<file path="config.mk">
export PLATFORM = ihp-sg13g2
export DESIGN_NAME = fp_convert
export DESIGN_NICKNAME = d
export VERILOG_FILES = /design/src/rtl/fpcvt_pkg.sv /design/src/rtl/fpcvt_lead_one.sv /design/src/rtl/fp_convert.sv
export SDC_FILE = /design/constraint.sdc
export NUM_CORES = 1
export LEC_CHECK = 0
export BUFFER_PORTS_ARGS = -buffer_cell sg13g2_buf_2
export CAP_MARGIN = 5
export CORE_AREA = 22 22 85 88
export DETAILED_ROUTE_END_ITERATION = 8
export DIE_AREA = 0 0 107 110
export SLEW_MARGIN = 20
export SYNTH_ARGS = -nofsm -noshare
export SYNTH_HDL_FRONTEND = slang
export SYNTH_SLANG_ARGS = --single-unit
</file>
<file path="constraint.sdc">
create_clock -name clk -period 1.5 [get_ports clk]
set_clock_uncertainty 0.2 [all_clocks]
set_input_delay 0.375 -clock clk [delete_from_list [all_inputs] [get_ports clk]]
set_output_delay 0.375 -clock clk [all_outputs]
set_load 0.05 [all_outputs]
</file>
<file path="src/rtl/fpcvt_pkg.sv">
// Shared widths, limits and types for the fpcvt datapath.
package fpcvt_pkg;

  localparam int MAG_W = 11;
  localparam int EXP_W = 3;
  localparam int SIG_W = 4;

  localparam logic [EXP_W-1:0] EXP_MAX = 3'd7;
  localparam logic [SIG_W-1:0] SIG_MAX = 4'd15;

  typedef logic [MAG_W-1:0] mag_t;
  typedef logic [EXP_W-1:0] exp_t;
  typedef logic [SIG_W-1:0] sig_t;

endpackage

</file>
<file path="src/rtl/fpcvt_lead_one.sv">
// Priority encoder on the upper magnitude bits [10:4].
// Returns the raw exponent: (leading-one index - 3), or 0 when no upper bit is set.
module fpcvt_lead_one
  import fpcvt_pkg::*;
(
  input  logic [6:0] upper,
  output exp_t       exponent
);

  // Scan upward so the highest set bit wins; bit 0 of upper is magnitude bit 4.
  always_comb begin
    exponent = '0;
    for (int i = 0; i < 7; i++) begin
      if (upper[i]) exponent = exp_t'(i + 1);
    end
  end

endmodule

</file>
<file path="src/rtl/fp_convert.sv">
// Linear 11-bit magnitude to 3-bit exponent / 4-bit significand, one register stage.
// Optional feature macro: FP_CONVERT_ROUND_EN enables round-half-up with
// carry into the exponent and saturation at the top; otherwise truncation.
module fp_convert
  import fpcvt_pkg::*;
(
  input  logic clk,
  input  logic rst_n,
  input  logic in_valid,
  input  mag_t magnitude,
  output exp_t exponent,
  output sig_t significand,
  output logic out_valid
);

  exp_t raw_exp;
  sig_t raw_sig;
  exp_t next_exp;
  sig_t next_sig;

  fpcvt_lead_one u_lead_one (
    .upper    (magnitude[10:4]),
    .exponent (raw_exp)
  );

  // Significand window: the four bits starting at the raw exponent.
  always_comb begin
    raw_sig = sig_t'(magnitude >> raw_exp);
  end

`ifdef FP_CONVERT_ROUND_EN
  logic       round_bit;
  logic [4:0] rounded;

  // Round half-up using the bit just below the window; a carry out renormalises
  // to 1000 at the next exponent, or saturates when already at the top exponent.
  always_comb begin
    round_bit = 1'({magnitude, 1'b0} >> raw_exp);
    rounded   = {1'b0, raw_sig} + {4'b0000, round_bit};
    next_exp  = raw_exp;
    next_sig  = rounded[3:0];
    if (rounded[4]) begin
      if (raw_exp == EXP_MAX) begin
        next_exp = EXP_MAX;
        next_sig = SIG_MAX;
      end else begin
        next_exp = raw_exp + 3'd1;
        next_sig = 4'b1000;
      end
    end
  end
`else
  // Truncation: the window is passed through unchanged.
  always_comb begin
    next_exp = raw_exp;
    next_sig = raw_sig;
  end
`endif

  // Output registers: capture on valid, hold otherwise; reset wins over valid.
  always_ff @(posedge clk) begin
    if (!rst_n) begin
      exponent    <= '0;
      significand <= '0;
      out_valid   <= 1'b0;
    end else begin
      out_valid <= in_valid;
      if (in_valid) begin
        exponent    <= next_exp;
        significand <= next_sig;
      end
    end
  end

endmodule

</file>
<file path="ihp-sg13g2_excerpts/config.mk">
# From ihp-sg13g2/config.mk (excerpt)
# A value set with ?= is a default, which the design's own settings replace.
export DONT_USE_CELLS += \
sg13g2_lgcp_1 \
sg13g2_sighold \
sg13g2_slgcp_1 \
sg13g2_dfrbp_2
export IO_PLACER_V ?= Metal2
export IO_PLACER_H ?= Metal3
export CORE_MARGIN ?= 17.5
export PLACE_DENSITY ?= 0.65
export MIN_ROUTING_LAYER    ?= Metal2
export MAX_ROUTING_LAYER    ?= Metal5
</file>
<file path="ihp-sg13g2_excerpts/tech.lef">
# From ihp-sg13g2/lef/sg13g2_tech.lef (excerpt)
LAYER Metal1
  TYPE ROUTING ;
  DIRECTION HORIZONTAL ;
  PITCH 0.42 ;
  WIDTH 0.16 ;
END Metal1
LAYER Metal2
  TYPE ROUTING ;
  DIRECTION VERTICAL ;
  PITCH 0.48 ;
  WIDTH 0.20 ;
END Metal2
LAYER Metal3
  TYPE ROUTING ;
  DIRECTION HORIZONTAL ;
  PITCH 0.42 ;
  WIDTH 0.20 ;
END Metal3
LAYER Metal4
  TYPE ROUTING ;
  DIRECTION VERTICAL ;
  PITCH 0.48 ;
  WIDTH 0.20 ;
END Metal4
LAYER Metal5
  TYPE ROUTING ;
  DIRECTION HORIZONTAL ;
  PITCH 0.42 ;
  WIDTH 0.20 ;
END Metal5
# From ihp-sg13g2/lef/sg13g2_stdcell.lef (excerpt)
SITE CoreSite
  CLASS CORE ;
  SIZE 0.48 BY 3.78 ;
END CoreSite
</file>
<file path="ihp-sg13g2_excerpts/setRC.tcl">
# From ihp-sg13g2/setRC.tcl (excerpt)
# kohm/um and pF/um, for estimates until the routed wires are extracted.
set_layer_rc -layer Metal2 -resistance 2.53519E-03 -capacitance 1.69121E-04
set_layer_rc -layer Metal3 -resistance 1.54329E-03 -capacitance 1.82832E-04
set_layer_rc -layer Metal4 -resistance 6.31424E-04 -capacitance 1.66454E-04
set_layer_rc -layer Metal5 -resistance 6.84051E-04 -capacitance 8.57431E-05
set_wire_rc -signal -resistance 2.07259E-03 -capacitance 1.73072E-04
set_wire_rc -clock -resistance 2.48603E-03 -capacitance 1.44812E-04
</file>
<file path="ihp-sg13g2_excerpts/cells.lib">
/* Parts of the Liberty data used for synthesis and timing (excerpt, values as in the source).
   Cells: for some kinds of gate, the type with the most total area after synthesis of run 1. It
   also covers part of the worst setup path after layout of run 1. Some of that path's arcs have
   their delay table, in full. Everything else is left out. */
/* ihp-sg13g2/lib/sg13g2_stdcell_typ_1p20V_25C.lib */
library (sg13g2_stdcell_typ_1p20V_25C) {
  delay_model : table_lookup;
  capacitive_load_unit (1,pf);
  leakage_power_unit : "1pW";
  time_unit : "1ns";
  voltage_unit : "1V";
  input_threshold_pct_fall : 50;
  input_threshold_pct_rise : 50;
  nom_temperature : 25;
  nom_voltage : 1.2;
  output_threshold_pct_fall : 50;
  output_threshold_pct_rise : 50;
  slew_lower_threshold_pct_fall : 20;
  slew_lower_threshold_pct_rise : 20;
  slew_upper_threshold_pct_fall : 80;
  slew_upper_threshold_pct_rise : 80;
  operating_conditions (sg13g2_stdcell_typ_1p20V_25C) {
    process : 1;
    temperature : 25;
    voltage : 1.2;
  }
  lu_table_template (TIMING_DELAY_7x7ds1) {
    variable_1 : input_net_transition;
    variable_2 : total_output_net_capacitance;
  }
  cell (sg13g2_a21o_1) {
    area : 12.7008;
    cell_leakage_power : 158.296;
    pin (X) {
      direction : "output";
      function : "((A1*A2)+B1)";
      max_capacitance : 0.3;
    }
    pin (A1) {
      direction : "input";
      capacitance : 0.00271758;
      rise_capacitance : 0.00270998;
      fall_capacitance : 0.00272519;
    }
    pin (A2) {
      direction : "input";
      capacitance : 0.00280734;
      rise_capacitance : 0.00285139;
      fall_capacitance : 0.00276328;
    }
    pin (B1) {
      direction : "input";
      capacitance : 0.00263163;
      rise_capacitance : 0.00269596;
      fall_capacitance : 0.00256731;
    }
  }
  cell (sg13g2_buf_2) {
    area : 9.072;
    pin (X) {
      direction : "output";
      function : "A";
      max_capacitance : 0.6;
      timing () {
        related_pin : "A";
        timing_sense : positive_unate;
        timing_type : combinational;
        cell_fall (TIMING_DELAY_7x7ds1) {
          index_1 ("0.0186, 0.0966, 0.174, 0.3294, 0.6408, 1.263, 2.5074");
          index_2 ("0.001, 0.0468, 0.078, 0.1296, 0.216, 0.36, 0.6");
          values ( \
            "0.0610477, 0.122568, 0.157706, 0.215185, 0.311077, 0.470558, 0.736255", \
            "0.0973287, 0.160149, 0.195372, 0.252816, 0.348678, 0.508213, 0.773823", \
            "0.121182, 0.185907, 0.221283, 0.278717, 0.374545, 0.533945, 0.799671", \
            "0.154834, 0.224317, 0.259635, 0.317004, 0.4127, 0.572011, 0.837483", \
            "0.200369, 0.278554, 0.314848, 0.371552, 0.466412, 0.625818, 0.890958", \
            "0.25536, 0.348347, 0.386094, 0.442896, 0.537948, 0.696205, 0.961124", \
            "0.323575, 0.436744, 0.478766, 0.539276, 0.635419, 0.794093, 1.05872" \
          );
        }
      }
    }
    pin (A) {
      direction : "input";
      capacitance : 0.00261926;
      rise_capacitance : 0.002663;
      fall_capacitance : 0.00257552;
    }
  }
  cell (sg13g2_dfrbpq_1) {
    area : 48.9888;
    cell_leakage_power : 510.516;
    pin (Q) {
      direction : "output";
      function : "IQ";
      max_capacitance : 0.3;
    }
    pin (CLK) {
      direction : "input";
      capacitance : 0.00276968;
      rise_capacitance : 0.00296935;
      fall_capacitance : 0.00253673;
    }
    pin (D) {
      direction : "input";
      capacitance : 0.00141962;
      rise_capacitance : 0.00140953;
      fall_capacitance : 0.00142972;
    }
    pin (RESET_B) {
      direction : "input";
      capacitance : 0.00508666;
      rise_capacitance : 0.00509659;
      fall_capacitance : 0.00507838;
    }
    ff (IQ,IQN) {
      clear : "RESET_B'";
      clocked_on : "CLK";
      next_state : "D";
    }
  }
  cell (sg13g2_nand3b_1) {
    area : 12.7008;
    cell_leakage_power : 134.524;
    pin (Y) {
      direction : "output";
      function : "!(!A_N*B*C)";
      max_capacitance : 0.3;
    }
    pin (A_N) {
      direction : "input";
      capacitance : 0.00222256;
      rise_capacitance : 0.00225252;
      fall_capacitance : 0.00219259;
    }
    pin (B) {
      direction : "input";
      capacitance : 0.00297309;
      rise_capacitance : 0.00307879;
      fall_capacitance : 0.00286738;
    }
    pin (C) {
      direction : "input";
      capacitance : 0.00298984;
      rise_capacitance : 0.00311115;
      fall_capacitance : 0.00286853;
    }
  }
  cell (sg13g2_nor2_1) {
    area : 7.2576;
    cell_leakage_power : 82.9235;
    pin (Y) {
      direction : "output";
      function : "!(A+B)";
      max_capacitance : 0.3;
    }
    pin (A) {
      direction : "input";
      capacitance : 0.00304068;
      rise_capacitance : 0.00301218;
      fall_capacitance : 0.00306918;
    }
    pin (B) {
      direction : "input";
      capacitance : 0.00291906;
      rise_capacitance : 0.00299277;
      fall_capacitance : 0.00284534;
    }
  }
  cell (sg13g2_o21ai_1) {
    area : 9.072;
    cell_leakage_power : 126.64;
    pin (Y) {
      direction : "output";
      function : "!((A1+A2)*B1)";
      max_capacitance : 0.3;
      timing () {
        related_pin : "A2";
        timing_sense : negative_unate;
        timing_type : combinational;
        cell_fall (TIMING_DELAY_7x7ds1) {
          index_1 ("0.0186, 0.0966, 0.174, 0.3294, 0.6408, 1.263, 2.5074");
          index_2 ("0.001, 0.0234, 0.039, 0.0648, 0.108, 0.18, 0.3");
          values ( \
            "0.0393224, 0.133673, 0.19786, 0.304057, 0.481726, 0.777599, 1.27088", \
            "0.0625656, 0.168741, 0.233757, 0.340186, 0.518086, 0.81456, 1.30742", \
            "0.0752713, 0.197652, 0.26575, 0.373535, 0.551716, 0.848064, 1.34173", \
            "0.0903018, 0.244209, 0.320506, 0.435625, 0.617644, 0.914489, 1.40805", \
            "0.105905, 0.314431, 0.408094, 0.540585, 0.739224, 1.04678, 1.54334", \
            "0.119384, 0.412472, 0.536391, 0.703169, 0.938571, 1.28172, 1.80436", \
            "0.127418, 0.532428, 0.707497, 0.935265, 1.23622, 1.65535, 2.25106" \
          );
        }
      }
    }
    pin (A1) {
      direction : "input";
      capacitance : 0.00337155;
      rise_capacitance : 0.00346418;
      fall_capacitance : 0.00327892;
    }
    pin (A2) {
      direction : "input";
      capacitance : 0.0033406;
      rise_capacitance : 0.00352754;
      fall_capacitance : 0.00315366;
    }
    pin (B1) {
      direction : "input";
      capacitance : 0.00320963;
      rise_capacitance : 0.00329962;
      fall_capacitance : 0.00311964;
    }
  }
}
</file>
* After elaboration in Yosys (flattened, before gate mapping)
Cells that the tools add are included.
Storage, ports and cells: register bits after elaboration 8, bits of input ports 14, output and inout port bits 8, word-level logic and storage cells 11
Operators by class: shift operators 1, muxes and demuxes 7
Operators with widths (count):
- 3-bit two-way mux | 4
- 11-bit by 3-bit right shift with 4-bit output | 1
- 2-bit two-way mux | 2
- 1-bit two-way mux | 1

* Longest topological paths before layout
Gate-level depths: netlist of run 1.
depth after elaboration 8, gate-level depth with buffers 6, depth with buffers taken out 5

* By module
A second synthesis of run 1 with hierarchy kept.
Unflattened totals: cells, all modules 61, area total of the unflattened synthesis 1123.1 um^2
By module, submodules not included:
- fp_convert | times used 1, cells each 51, area an instance 1028.8 um^2
- fpcvt_lead_one | times used 1, cells each 10, area an instance 94.3 um^2

* Worst setup path after synthesis of run 1
Ideal clock, no wire load.
kind input to register, start point input magnitude[5], end point register significand[1], setup time 138 ps, data arrival time 1017 ps, required time 1162 ps, setup slack 145 ps, stages 6, cell sequence nand2b_1 > a221oi_1 > buf_2 > o21ai_1 > a21o_1 > a221oi_1
On the way: longest elaborated chain between the ends 7
RTL lines:
- start, declared | RTL line fp_convert.sv:10 | input mag_t magnitude,
- 2-bit two-way mux (2 in series) | RTL line fpcvt_lead_one.sv:14 | if (upper[i]) exponent = exp_t'(i + 1);
- 3-bit two-way mux (4 in series) | RTL line fpcvt_lead_one.sv:14
- 11-bit by 3-bit right shift with 4-bit output * | RTL line fp_convert.sv:28 | raw_sig = sig_t'(magnitude >> raw_exp);
- end signal, assigned | RTL line fp_convert.sv:70 | significand <= next_sig;
- end, declared | RTL line fp_convert.sv:12 | output sig_t significand,
Every way passes the cells marked *; elsewhere a longest branch is shown, timed or not. A chain may end at the register's enable or synchronous reset.

* Final worst setup path of run 1
Ends and elaborated chain as after synthesis.

* The excerpt's cells in the synthesized netlist of run 1
Instances and area:
- dfrbpq_1 | count 8, total area 391.9 um^2
- o21ai_1 | count 12, total area 108.9 um^2
- a21o_1 | count 5, total area 63.5 um^2
- nand3b_1 | count 5, total area 63.5 um^2
- nor2_1 | count 8, total area 58.1 um^2
- buf_2 | count 1, total area 9.1 um^2
- types not in the excerpt (16) | count 37, total area 359.2 um^2
- all cells | count 76, total area 1054.1 um^2

* Worst setup path after layout of run 1, arc by arc
With extracted wires. A load is pins plus wire; the timer also models wire resistance, so a delay can differ from the table's value at that load.
Launch: kind input to register, input arrival 0.3750 ns
Arcs:
- buf_2 | arc A to X, edges fall to fall, input wire delay 0.0000 ns, slew at the input 0.0001 ns, fanout 2, load capacitance 0.0066 pF, arc delay 0.0598 ns
- nand2b_1 | arc A_N to Y, edges fall to fall, input wire delay 0.0001 ns, slew at the input 0.0226 ns, fanout 2, load capacitance 0.0093 pF, arc delay 0.1000 ns
- a221oi_1 | arc B1 to Y, edges fall to rise, input wire delay 0.0001 ns, slew at the input 0.0670 ns, fanout 1, load capacitance 0.0045 pF, arc delay 0.1438 ns
- buf_2 | arc A to X, edges rise to rise, input wire delay 0.0000 ns, slew at the input 0.1242 ns, fanout 8, load capacitance 0.0346 pF, arc delay 0.1546 ns
- o21ai_1 | arc A2 to Y, edges rise to fall, input wire delay 0.0004 ns, slew at the input 0.0812 ns, fanout 2, load capacitance 0.0093 pF, arc delay 0.0965 ns
- a21o_1 | arc A2 to X, edges fall to fall, input wire delay 0.0001 ns, slew at the input 0.0738 ns, fanout 1, load capacitance 0.0046 pF, arc delay 0.1332 ns
- a221oi_1 | arc A1 to Y, edges fall to rise, input wire delay 0.0000 ns, slew at the input 0.0336 ns, fanout 1, load capacitance 0.0026 pF, arc delay 0.1262 ns
End of the path: data arrival time 1.1900 ns, required time 1.3194 ns, setup slack 0.1294 ns

==> flow_metrics.env, run 1 <==
export IMPL_status="completed"
export IMPL_ys_ff_latch=8
export IMPL_fp_row_count=17
export IMPL_post_place_ws_ns=-0.0297
export IMPL_crit_slowest_cell="buf_2"
export IMPL_crit_family="compound AO/OA/AOI/OAI gates"
export IMPL_worst_setup_path_start_kind="input pin"
export IMPL_fp_dieH_um=110
export IMPL_wl_per_cell_um=22.0
export IMPL_grt_pass1_wl_um=3950
export IMPL_dp_hpwl_um=2120
export IMPL_path_class="in -> reg"
export IMPL_drive_gt1_frac=0.259
export IMPL_clk_latency_ns=0.15
export IMPL_ys_types=22
export IMPL_drt_wl_total_um=2460
export IMPL_fin_hold_ws_ns=0.130
export IMPL_ant_nets=0
export IMPL_n_fill_cell=279
export IMPL_grt_start_max_net_pins=9
export IMPL_internal_power_mw=0.387
export IMPL_leakage_nw=172
export IMPL_die_x_um=107
export IMPL_clk_pin_slew_ns=0.05
export IMPL_synthFlopType="dfrbpq_1"
export IMPL_powerDensity_nw_per_um2=374
export IMPL_drc=0
export IMPL_arrival_ns=1.19
export IMPL_h_tree_depth=1
export IMPL_start_util=0.261
export IMPL_pwr_share_seq=0.607
export IMPL_finalWeightedCongestion=0.490
export IMPL_tap_cells=0
export IMPL_grt_use_total=0.0310
export IMPL_dp_cells=109
export IMPL_portBuffers=21
export IMPL_die_area_um2=11800
export IMPL_cp_num_buf_inv=2
export IMPL_antenna_found_initial=0
export IMPL_finalSetupViolCount=0
export IMPL_critPathMaxStageDelay_ns=0.15
export IMPL_pwr_share_clk=0.166
export IMPL_power_switching_mw=0.122
export IMPL_hold_class="reg -> reg"
export IMPL_period_needed_ns=1.37
export IMPL_grt_pass1_vias=662
export IMPL_io_pins=22
export IMPL_first_pass_iters=4
export IMPL_cts_resized=0
export IMPL_max_vdd_ir_drop_mv=0.876
export IMPL_core_area_um2=4040
export IMPL_syn_area_um2=1050
export IMPL_max_cap_violations=0
export IMPL_max_freq_mhz=730
export IMPL_hold_path_startpoint="exponent[1]"
export IMPL_avgViaCountPerCell=5.63
export IMPL_pwr_share_comb=0.228
export IMPL_cts_tree="done"
export IMPL_max_slew_margin=0.925
export IMPL_reg2reg_from="significand[2]"
export IMPL_n_antenna_cell=0
export IMPL_cts_root_buffer="buf_2"
export IMPL_worst_ep_required_time_ns=1.32
export IMPL_slew_violations=0
export IMPL_ctsLongestPathBuffers=2
export IMPL_final_nets=128
export IMPL_yosysWarnings=1
export IMPL_cp_end_kind="flip-flop"
export IMPL_cts_sinks=8
export IMPL_switching_share=0.239
export IMPL_grt_overflow_total=0
export IMPL_finalHoldViolCount=0
export IMPL_drt_initial_drc_count=60
export IMPL_crit_fanout=8
export IMPL_post_route_util=0.337
export IMPL_hold_buffers=0
export IMPL_power_mw=0.509
export IMPL_tightest_slew_ns=0.187
export IMPL_final_common_cell="buf_2"
export IMPL_rsz0062_at_grt="no"
export IMPL_area_growth_pct=29.1
export IMPL_synthCells=76
export IMPL_worstSetupStartpoint="magnitude[5]"
export IMPL_setup_ws_ns=0.129
export IMPL_synth_avg_cell_area_um2=13.9
export IMPL_drv_fanout=0
export IMPL_post_route_period_util=0.914
export IMPL_synth_seq_area_share=0.372
export IMPL_fin_cells=112
export IMPL_cts_setup_buffers=0
export IMPL_crit_chain="buf_2 -> nand2b_1 -> a221oi_1 -> buf_2 -> o21ai_1 -> a21o_1 -> a221oi_1"
export IMPL_cts_made_buffers=3
export IMPL_final_cell_mix="26 x buf_2, 12 x o21ai_1, 8 x nor2_1, 8 x dfrbpq_1, 8 x tiehi"
export IMPL_dr_total_vias=631
layer usage:
layer	vias to the layer above	wire length, um	global-route usage
Metal1	340	-	-
Metal2	280	1150	0.0743
Metal3	11	1290	0.0519
Metal4	0	25	0
Metal5	-	0	0
sequential cells by signal, indices dropped and copies added (netlist names):
signal and cells:
exponent 3, significand 4, out_valid 1
metrics by stage:
stage	cell area (um2)	TNS, ns
after floorplan	1100	0
after global placement	1330	0
after detailed placement	1330	-0.0380
after CTS	1360	0
after global routing	1360	0
final	1360	0
worst reg2reg max path: stages (launching register included):
cell and delay (ns):
dfrbpq_1 0.19, o21ai_1 0.14, nand2b_1 0.11, a21o_1 0.07, nand3_1 0.07
path summary, 6_finish.rpt:
path                     to  slack, ns  cells after the start
min             exponent[1]       0.13                      2
max reg2reg  significand[2]       0.61                      4
min reg2reg     exponent[1]       0.13                      2
max          significand[1]       0.13                      7
cells by family after synthesis:
| logic type | share of synthesized area |
|---|---|
| muxes | 0.0172 |
| AOI/OAI and AO/OA | 0.275 |
| DFF | 0.372 |
| and+or+nand+nor | 0.281 |
| buffers and inverters | 0.0482 |
| other | 0.00688 |
synth_stat cells, drive strengths merged, types with 2 or more instances:
master  count  area share
nor2        9       0.065
nand3b      5       0.060
o21ai      12        0.10
or2         2       0.017
dfrbpq      8        0.37
nor4        2       0.031
and2        5       0.043
nand3       2       0.017
buf         2       0.015
inv         6       0.033
a221oi      3       0.041
nand2b      4       0.034
a21o        5       0.060
a21oi       7       0.060
final cells by class:
type                            instances  area (um2)  area share
Multi-Input combinational cell         59         604       0.444
Sequential cell                         8         392       0.288
Timing Repair Buffer                   28         245       0.180
Tie cell                                8        58.1      0.0427
Inverter                                6        34.5      0.0253
Clock buffer                            3        27.2      0.0200
power by group through the flow:
stage	logic, mW	clock network (mW)	registers [mW]
after floorplan	0.0447	0	0.338
after global routing	0.128	0.0933	0.310
after global placement	0.114	0	0.312
after CTS	0.117	0.0875	0.309
final	0.116	0.0843	0.309
after detailed placement	0.116	0	0.312
Power figures use the tool's default switching activity.
==> run 2, diff against run 1 <==
- CORE_AREA: 22 22 85 88 -> 18 18 81 84
- DIE_AREA: 0 0 107 110 -> 0 0 99 102
==> run 2 against run 1 <==
Against the previous run:
- core utilization increased by 0.078 points
- sequential power barely moved
- flip-flop and latch count unchanged
- critical path type unchanged
- largest power group unchanged
==> flow_metrics.env, run 2 (synthesis results as in run 1) <==
export IMPL_powerDensity_nw_per_um2=375
export IMPL_h_tree_depth=1
export IMPL_ant_nets=0
export IMPL_cts_resized=0
export IMPL_grt_start_max_net_pins=9
export IMPL_multi_input_area_um2=604
export IMPL_worst_setup_path_start_kind="input pin"
export IMPL_final_nets=127
export IMPL_status="completed"
export IMPL_clk_pin_slew_ns=0.05
export IMPL_max_slew_margin=0.919
export IMPL_io_pins=22
export IMPL_final_common_cell="buf_2"
export IMPL_post_route_period_util=0.911
export IMPL_cts_root_buffer="buf_2"
export IMPL_crit_fanout=8
export IMPL_clk_latency_ns=0.15
export IMPL_leakage_nw=169
export IMPL_n_antenna_cell=0
export IMPL_post_route_util=0.338
export IMPL_portBuffers=21
export IMPL_cts_setup_buffers=0
export IMPL_critPathMaxStageDelay_ns=0.15
export IMPL_crit_slowest_cell="buf_2"
export IMPL_max_cap_violations=0
export IMPL_finalHoldViolCount=0
export IMPL_hold_buffers=0
export IMPL_top_register="significand"
export IMPL_area_growth_pct=28.4
export IMPL_tightest_slew_ns=0.203
export IMPL_cp_end_kind="flip-flop"
export IMPL_dr_total_vias=628
export IMPL_finalWeightedCongestion=0.492
export IMPL_reg_top3="significand x4, exponent x3, out_valid x1"
export IMPL_drt_wl_total_um=2300
export IMPL_largest_register_ffs=4
export IMPL_worst_ep_required_time_ns=1.31
export IMPL_rsz0062_at_grt="no"
export IMPL_arrival_ns=1.18
export IMPL_tap_cells=0
export IMPL_n_fill_cell=276
export IMPL_grt_overflow_total=0
export IMPL_finalSetupViolCount=0
export IMPL_drive_gt1_frac=0.261
export IMPL_antenna_found_initial=0
export IMPL_first_pass_iters=4
export IMPL_cts_tree="done"
export IMPL_max_freq_mhz=732
export IMPL_drt_initial_drc_count=51
export IMPL_period_needed_ns=1.37
export IMPL_fp_row_count=17
export IMPL_grt_pass1_wl_um=3880
export IMPL_ctsLongestPathBuffers=2
export IMPL_grt_pass1_vias=662
export IMPL_core_area_um2=4010
export IMPL_start_util=0.263
export IMPL_die_area_um2=10100
export IMPL_fp_dieH_um=102
export IMPL_max_vdd_ir_drop_mv=1.16
export IMPL_die_x_um=99
export IMPL_drc=0
export IMPL_final_cell_mix="26 x buf_2, 12 x o21ai_1, 8 x nor2_1, 8 x dfrbpq_1, 8 x tiehi"
export IMPL_slew_violations=0
export IMPL_grt_use_total=0.0344
export IMPL_avgViaCountPerCell=5.66
export IMPL_path_class="in -> reg"
export IMPL_seq_area_um2=392
export IMPL_fin_tns_setup_ns=0
export IMPL_wl_per_cell_um=20.7
export IMPL_dp_hpwl_um=1940
export IMPL_crit_chain="buf_2 -> nand2b_1 -> a221oi_1 -> buf_2 -> o21ai_1 -> a21o_1 -> a221oi_1"
export IMPL_hold_class="reg -> reg"
export IMPL_drv_fanout=0
export IMPL_cts_made_buffers=3
export IMPL_cts_sinks=8
-- run 2: cell types whose count changed in the layout (fill, tap and decap cells not counted) --
cell | before | now
buf_1 | 5 | 4
-- run 2: power breakdown --
group	total, mW	switching, mW	internal, mW
clock	0.0849	0.0452	0.0395
combinational	0.114	0.0715	0.0428
sequential	0.309	0.00430	0.304
-- run 2: cell type report --
class / count / share of cell area
clock buffers: 3 / 0.0201
inverters: 6 / 0.0255
multi-input cells: 59 / 0.446
flip-flops and latches: 8 / 0.290
tie cells: 8 / 0.0429
repair buffers: 27 / 0.176
-- run 2: critical path, delay by kind of cell --
kind	cells	cell delay, ns
buffers and inverters	2	0.21
AOI/OAI and AO/OA	4	0.50
and+or+nand+nor	1	0.10
-- run 2: per-stage QoR --
step | hold WS (ns) | cell area, um2 | instances | setup WS [ns] | total power [mW]
after global placement | 0.115 | 1330 | 108 | 0.0226 | 0.426
after CTS | 0.128 | 1350 | 111 | 0.163 | 0.509
final | 0.132 | 1350 | 111 | 0.134 | 0.508
after detailed placement | 0.112 | 1330 | 108 | 0.00949 | 0.426
after global routing | 0.172 | 1350 | 111 | 0.0606 | 0.534
after floorplan | 0.249 | 1100 | 83 | 0.145 | 0.383
-- run 2: layer usage --
layer   vias up  wire, um  track usage
Metal3       12      1110       0.0535
Metal1      338         -            -
Metal4        0        24            0
Metal5        -         0            0
Metal2      278      1170       0.0874
-- run 2: path summary, 6_finish.rpt --
path / slack, ns / endpoint / startpoint / cells past startpoint
hold reg to reg: 0.13 / exponent[1] / exponent[1] / 2
setup / recovery: 0.13 / significand[1] / magnitude[5] / 7
setup reg to reg: 0.61 / significand[2] / significand[2] / 4
hold / removal: 0.13 / exponent[1] / exponent[1] / 2
==> run 3, diff against run 2 <==
--- a/config.mk
+++ b/config.mk
@@ -8,7 +8,8 @@
 export BUFFER_PORTS_ARGS = -buffer_cell sg13g2_buf_2
 export CAP_MARGIN = 5
-export CORE_AREA = 18 18 81 84
+export CORE_AREA = 24 24 87 90
 export DETAILED_ROUTE_END_ITERATION = 8
-export DIE_AREA = 0 0 99 102
+export DIE_AREA = 0 0 111 114
+export GPL_ROUTABILITY_DRIVEN = 0
 export SLEW_MARGIN = 20
 export SYNTH_ARGS = -nofsm -noshare
==> constraint.sdc (replaced) <==
create_clock -name clk -period 1.5 [get_ports clk]
set_clock_uncertainty 0.2 [all_clocks]
set_input_delay 0.225 -clock clk [delete_from_list [all_inputs] [get_ports clk]]
set_output_delay 0.225 -clock clk [all_outputs]
set_load 0.05 [all_outputs]
==> run 3 against run 2 <==
Against the previous run:
- first-iteration DRC count shrank 59%
- clock-buffer cell count is the same
- routed wire length grew 3.1%
- global-route usage shrank 0.66 points
- sequential power is essentially flat
- fmax grew 6.1%
- combinational power is essentially flat
- highest routed layer unchanged
==> flow_metrics.env, run 3 (synthesis results as in run 1) <==
export IMPL_powerDensity_nw_per_um2=382
export IMPL_rsz0062_at_grt="no"
export IMPL_ctsLongestPathBuffers=2
export IMPL_antenna_found_initial=0
export IMPL_top_register="significand"
export IMPL_cts_root_buffer="buf_2"
export IMPL_crit_chain="buf_2 -> nand2b_1 -> a221oi_1 -> buf_1 -> o21ai_1 -> a21o_1 -> a221oi_1"
export IMPL_tap_cells=0
export IMPL_max_slew_margin=0.909
export IMPL_fp_dieH_um=114
export IMPL_fin_hold_ws_ns=0.0726
export IMPL_crit_fanout=8
export IMPL_hold_buffers=0
export IMPL_die_area_um2=12700
export IMPL_drt_initial_drc_count=21
export IMPL_cp_end_kind="flip-flop"
export IMPL_dr_total_vias=598
export IMPL_tightest_slew_ns=0.228
export IMPL_fp_row_count=16
export IMPL_final_nets=124
export IMPL_finalHoldViolCount=0
export IMPL_grt_pass1_wl_um=3720
export IMPL_drive_gt1_frac=0.250
export IMPL_period_needed_ns=1.29
export IMPL_path_common_cell="a221oi_1"
export IMPL_wl_per_cell_um=22.0
export IMPL_hold_class="in -> reg"
export IMPL_final_common_cell="buf_2"
export IMPL_grt_use_total=0.0278
export IMPL_crit_slowest_cell="buf_1"
export IMPL_max_cap_violations=0
export IMPL_grt_start_max_net_pins=9
export IMPL_dp_hpwl_um=2060
export IMPL_post_route_period_util=0.858
export IMPL_cts_setup_buffers=0
export IMPL_critPathMaxStageDelay_ns=0.18
export IMPL_leakage_nw=158
export IMPL_start_util=0.277
export IMPL_drt_wl_total_um=2370
export IMPL_cts_sinks=8
export IMPL_cts_resized=0
export IMPL_drv_fanout=0
export IMPL_worst_ep_required_time_ns=1.31
export IMPL_cts_made_buffers=3
export IMPL_ant_nets=0
export IMPL_die_x_um=111
export IMPL_arrival_ns=1.10
export IMPL_cts_tree="done"
export IMPL_post_route_util=0.349
export IMPL_largest_register_ffs=4
export IMPL_clk_latency_ns=0.15
export IMPL_clk_pin_slew_ns=0.05
export IMPL_grt_pass1_vias=595
export IMPL_grt_overflow_total=0
export IMPL_max_vdd_ir_drop_mv=2.21
export IMPL_reg_top3="significand x4, exponent x3, out_valid x1"
export IMPL_first_pass_iters=4
export IMPL_postLayoutCellArea_um2=1330
export IMPL_n_fill_cell=265
export IMPL_path_class="in -> reg"
export IMPL_status="completed"
export IMPL_n_antenna_cell=0
export IMPL_drc=0
export IMPL_finalSetupViolCount=0
export IMPL_avgViaCountPerCell=5.54
export IMPL_place_area_um2=1300
export IMPL_slew_violations=0
export IMPL_max_freq_mhz=777
export IMPL_worst_setup_path_start_kind="input pin"
export IMPL_io_pins=22
export IMPL_h_tree_depth=1
export IMPL_area_growth_pct=26.0
export IMPL_fin_tns_setup_ns=0
export IMPL_final_cell_mix="24 x buf_2, 12 x o21ai_1, 8 x nor2_1, 8 x dfrbpq_1, 8 x tiehi"
export IMPL_core_area_um2=3800
export IMPL_portBuffers=21
run 3: changes by cell type in the layout (fill, tap and decap cells not counted), sizes merged:
cell / change
buf: -3
run 3: layout make-up:
type	instances	area, um2	area share
Multi-Input combinational cell	59	604	0.455
Inverter	6	34.5	0.0260
Sequential cell	8	392	0.295
Tie cell	8	58.1	0.0437
Timing Repair Buffer	24	212	0.160
Clock buffer	3	27.2	0.0205
run 3: critical path: cells and delay by family:
kind / cells / cell delay (ns)
AOI/OAI and AO/OA: 4 / 0.52
buffers and inverters: 2 / 0.26
and+or+nand+nor: 1 / 0.10
run 3: final timing paths:
| path | from | end | slack, ns | cells past startpoint |
|---|---|---|---|---|
| setup reg to reg | significand[2] | significand[2] | 0.60 | 4 |
| hold reg to reg | exponent[1] | exponent[1] | 0.13 | 2 |
| setup / recovery | magnitude[5] | significand[1] | 0.21 | 7 |
| hold / removal | rst_n | exponent[2] | 0.07 | 2 |
run 3: per-stage QoR:
step | cells | power (mW) | worst slack, ns
floorplan | 83 | 0.383 | 0.295
global placement | 105 | 0.424 | 0.108
detailed placement | 105 | 0.425 | 0.0730
CTS | 108 | 0.511 | 0.234
global route | 108 | 0.535 | 0.171
finish | 108 | 0.507 | 0.213
run 3: metal layers:
metal   track usage  wire length [um]  up-vias
Metal1            -                 -      331
Metal2       0.0690              1310      259
Metal3       0.0452              1030        8
Metal5            0                 0        -
Metal4            0                32        0
run 3: where the power goes:
group | internal, mW | switching, mW | total (mW)
Sequential | 0.304 | 0.00501 | 0.309
Clock | 0.0396 | 0.0468 | 0.0865
Combinational | 0.0409 | 0.0705 | 0.111
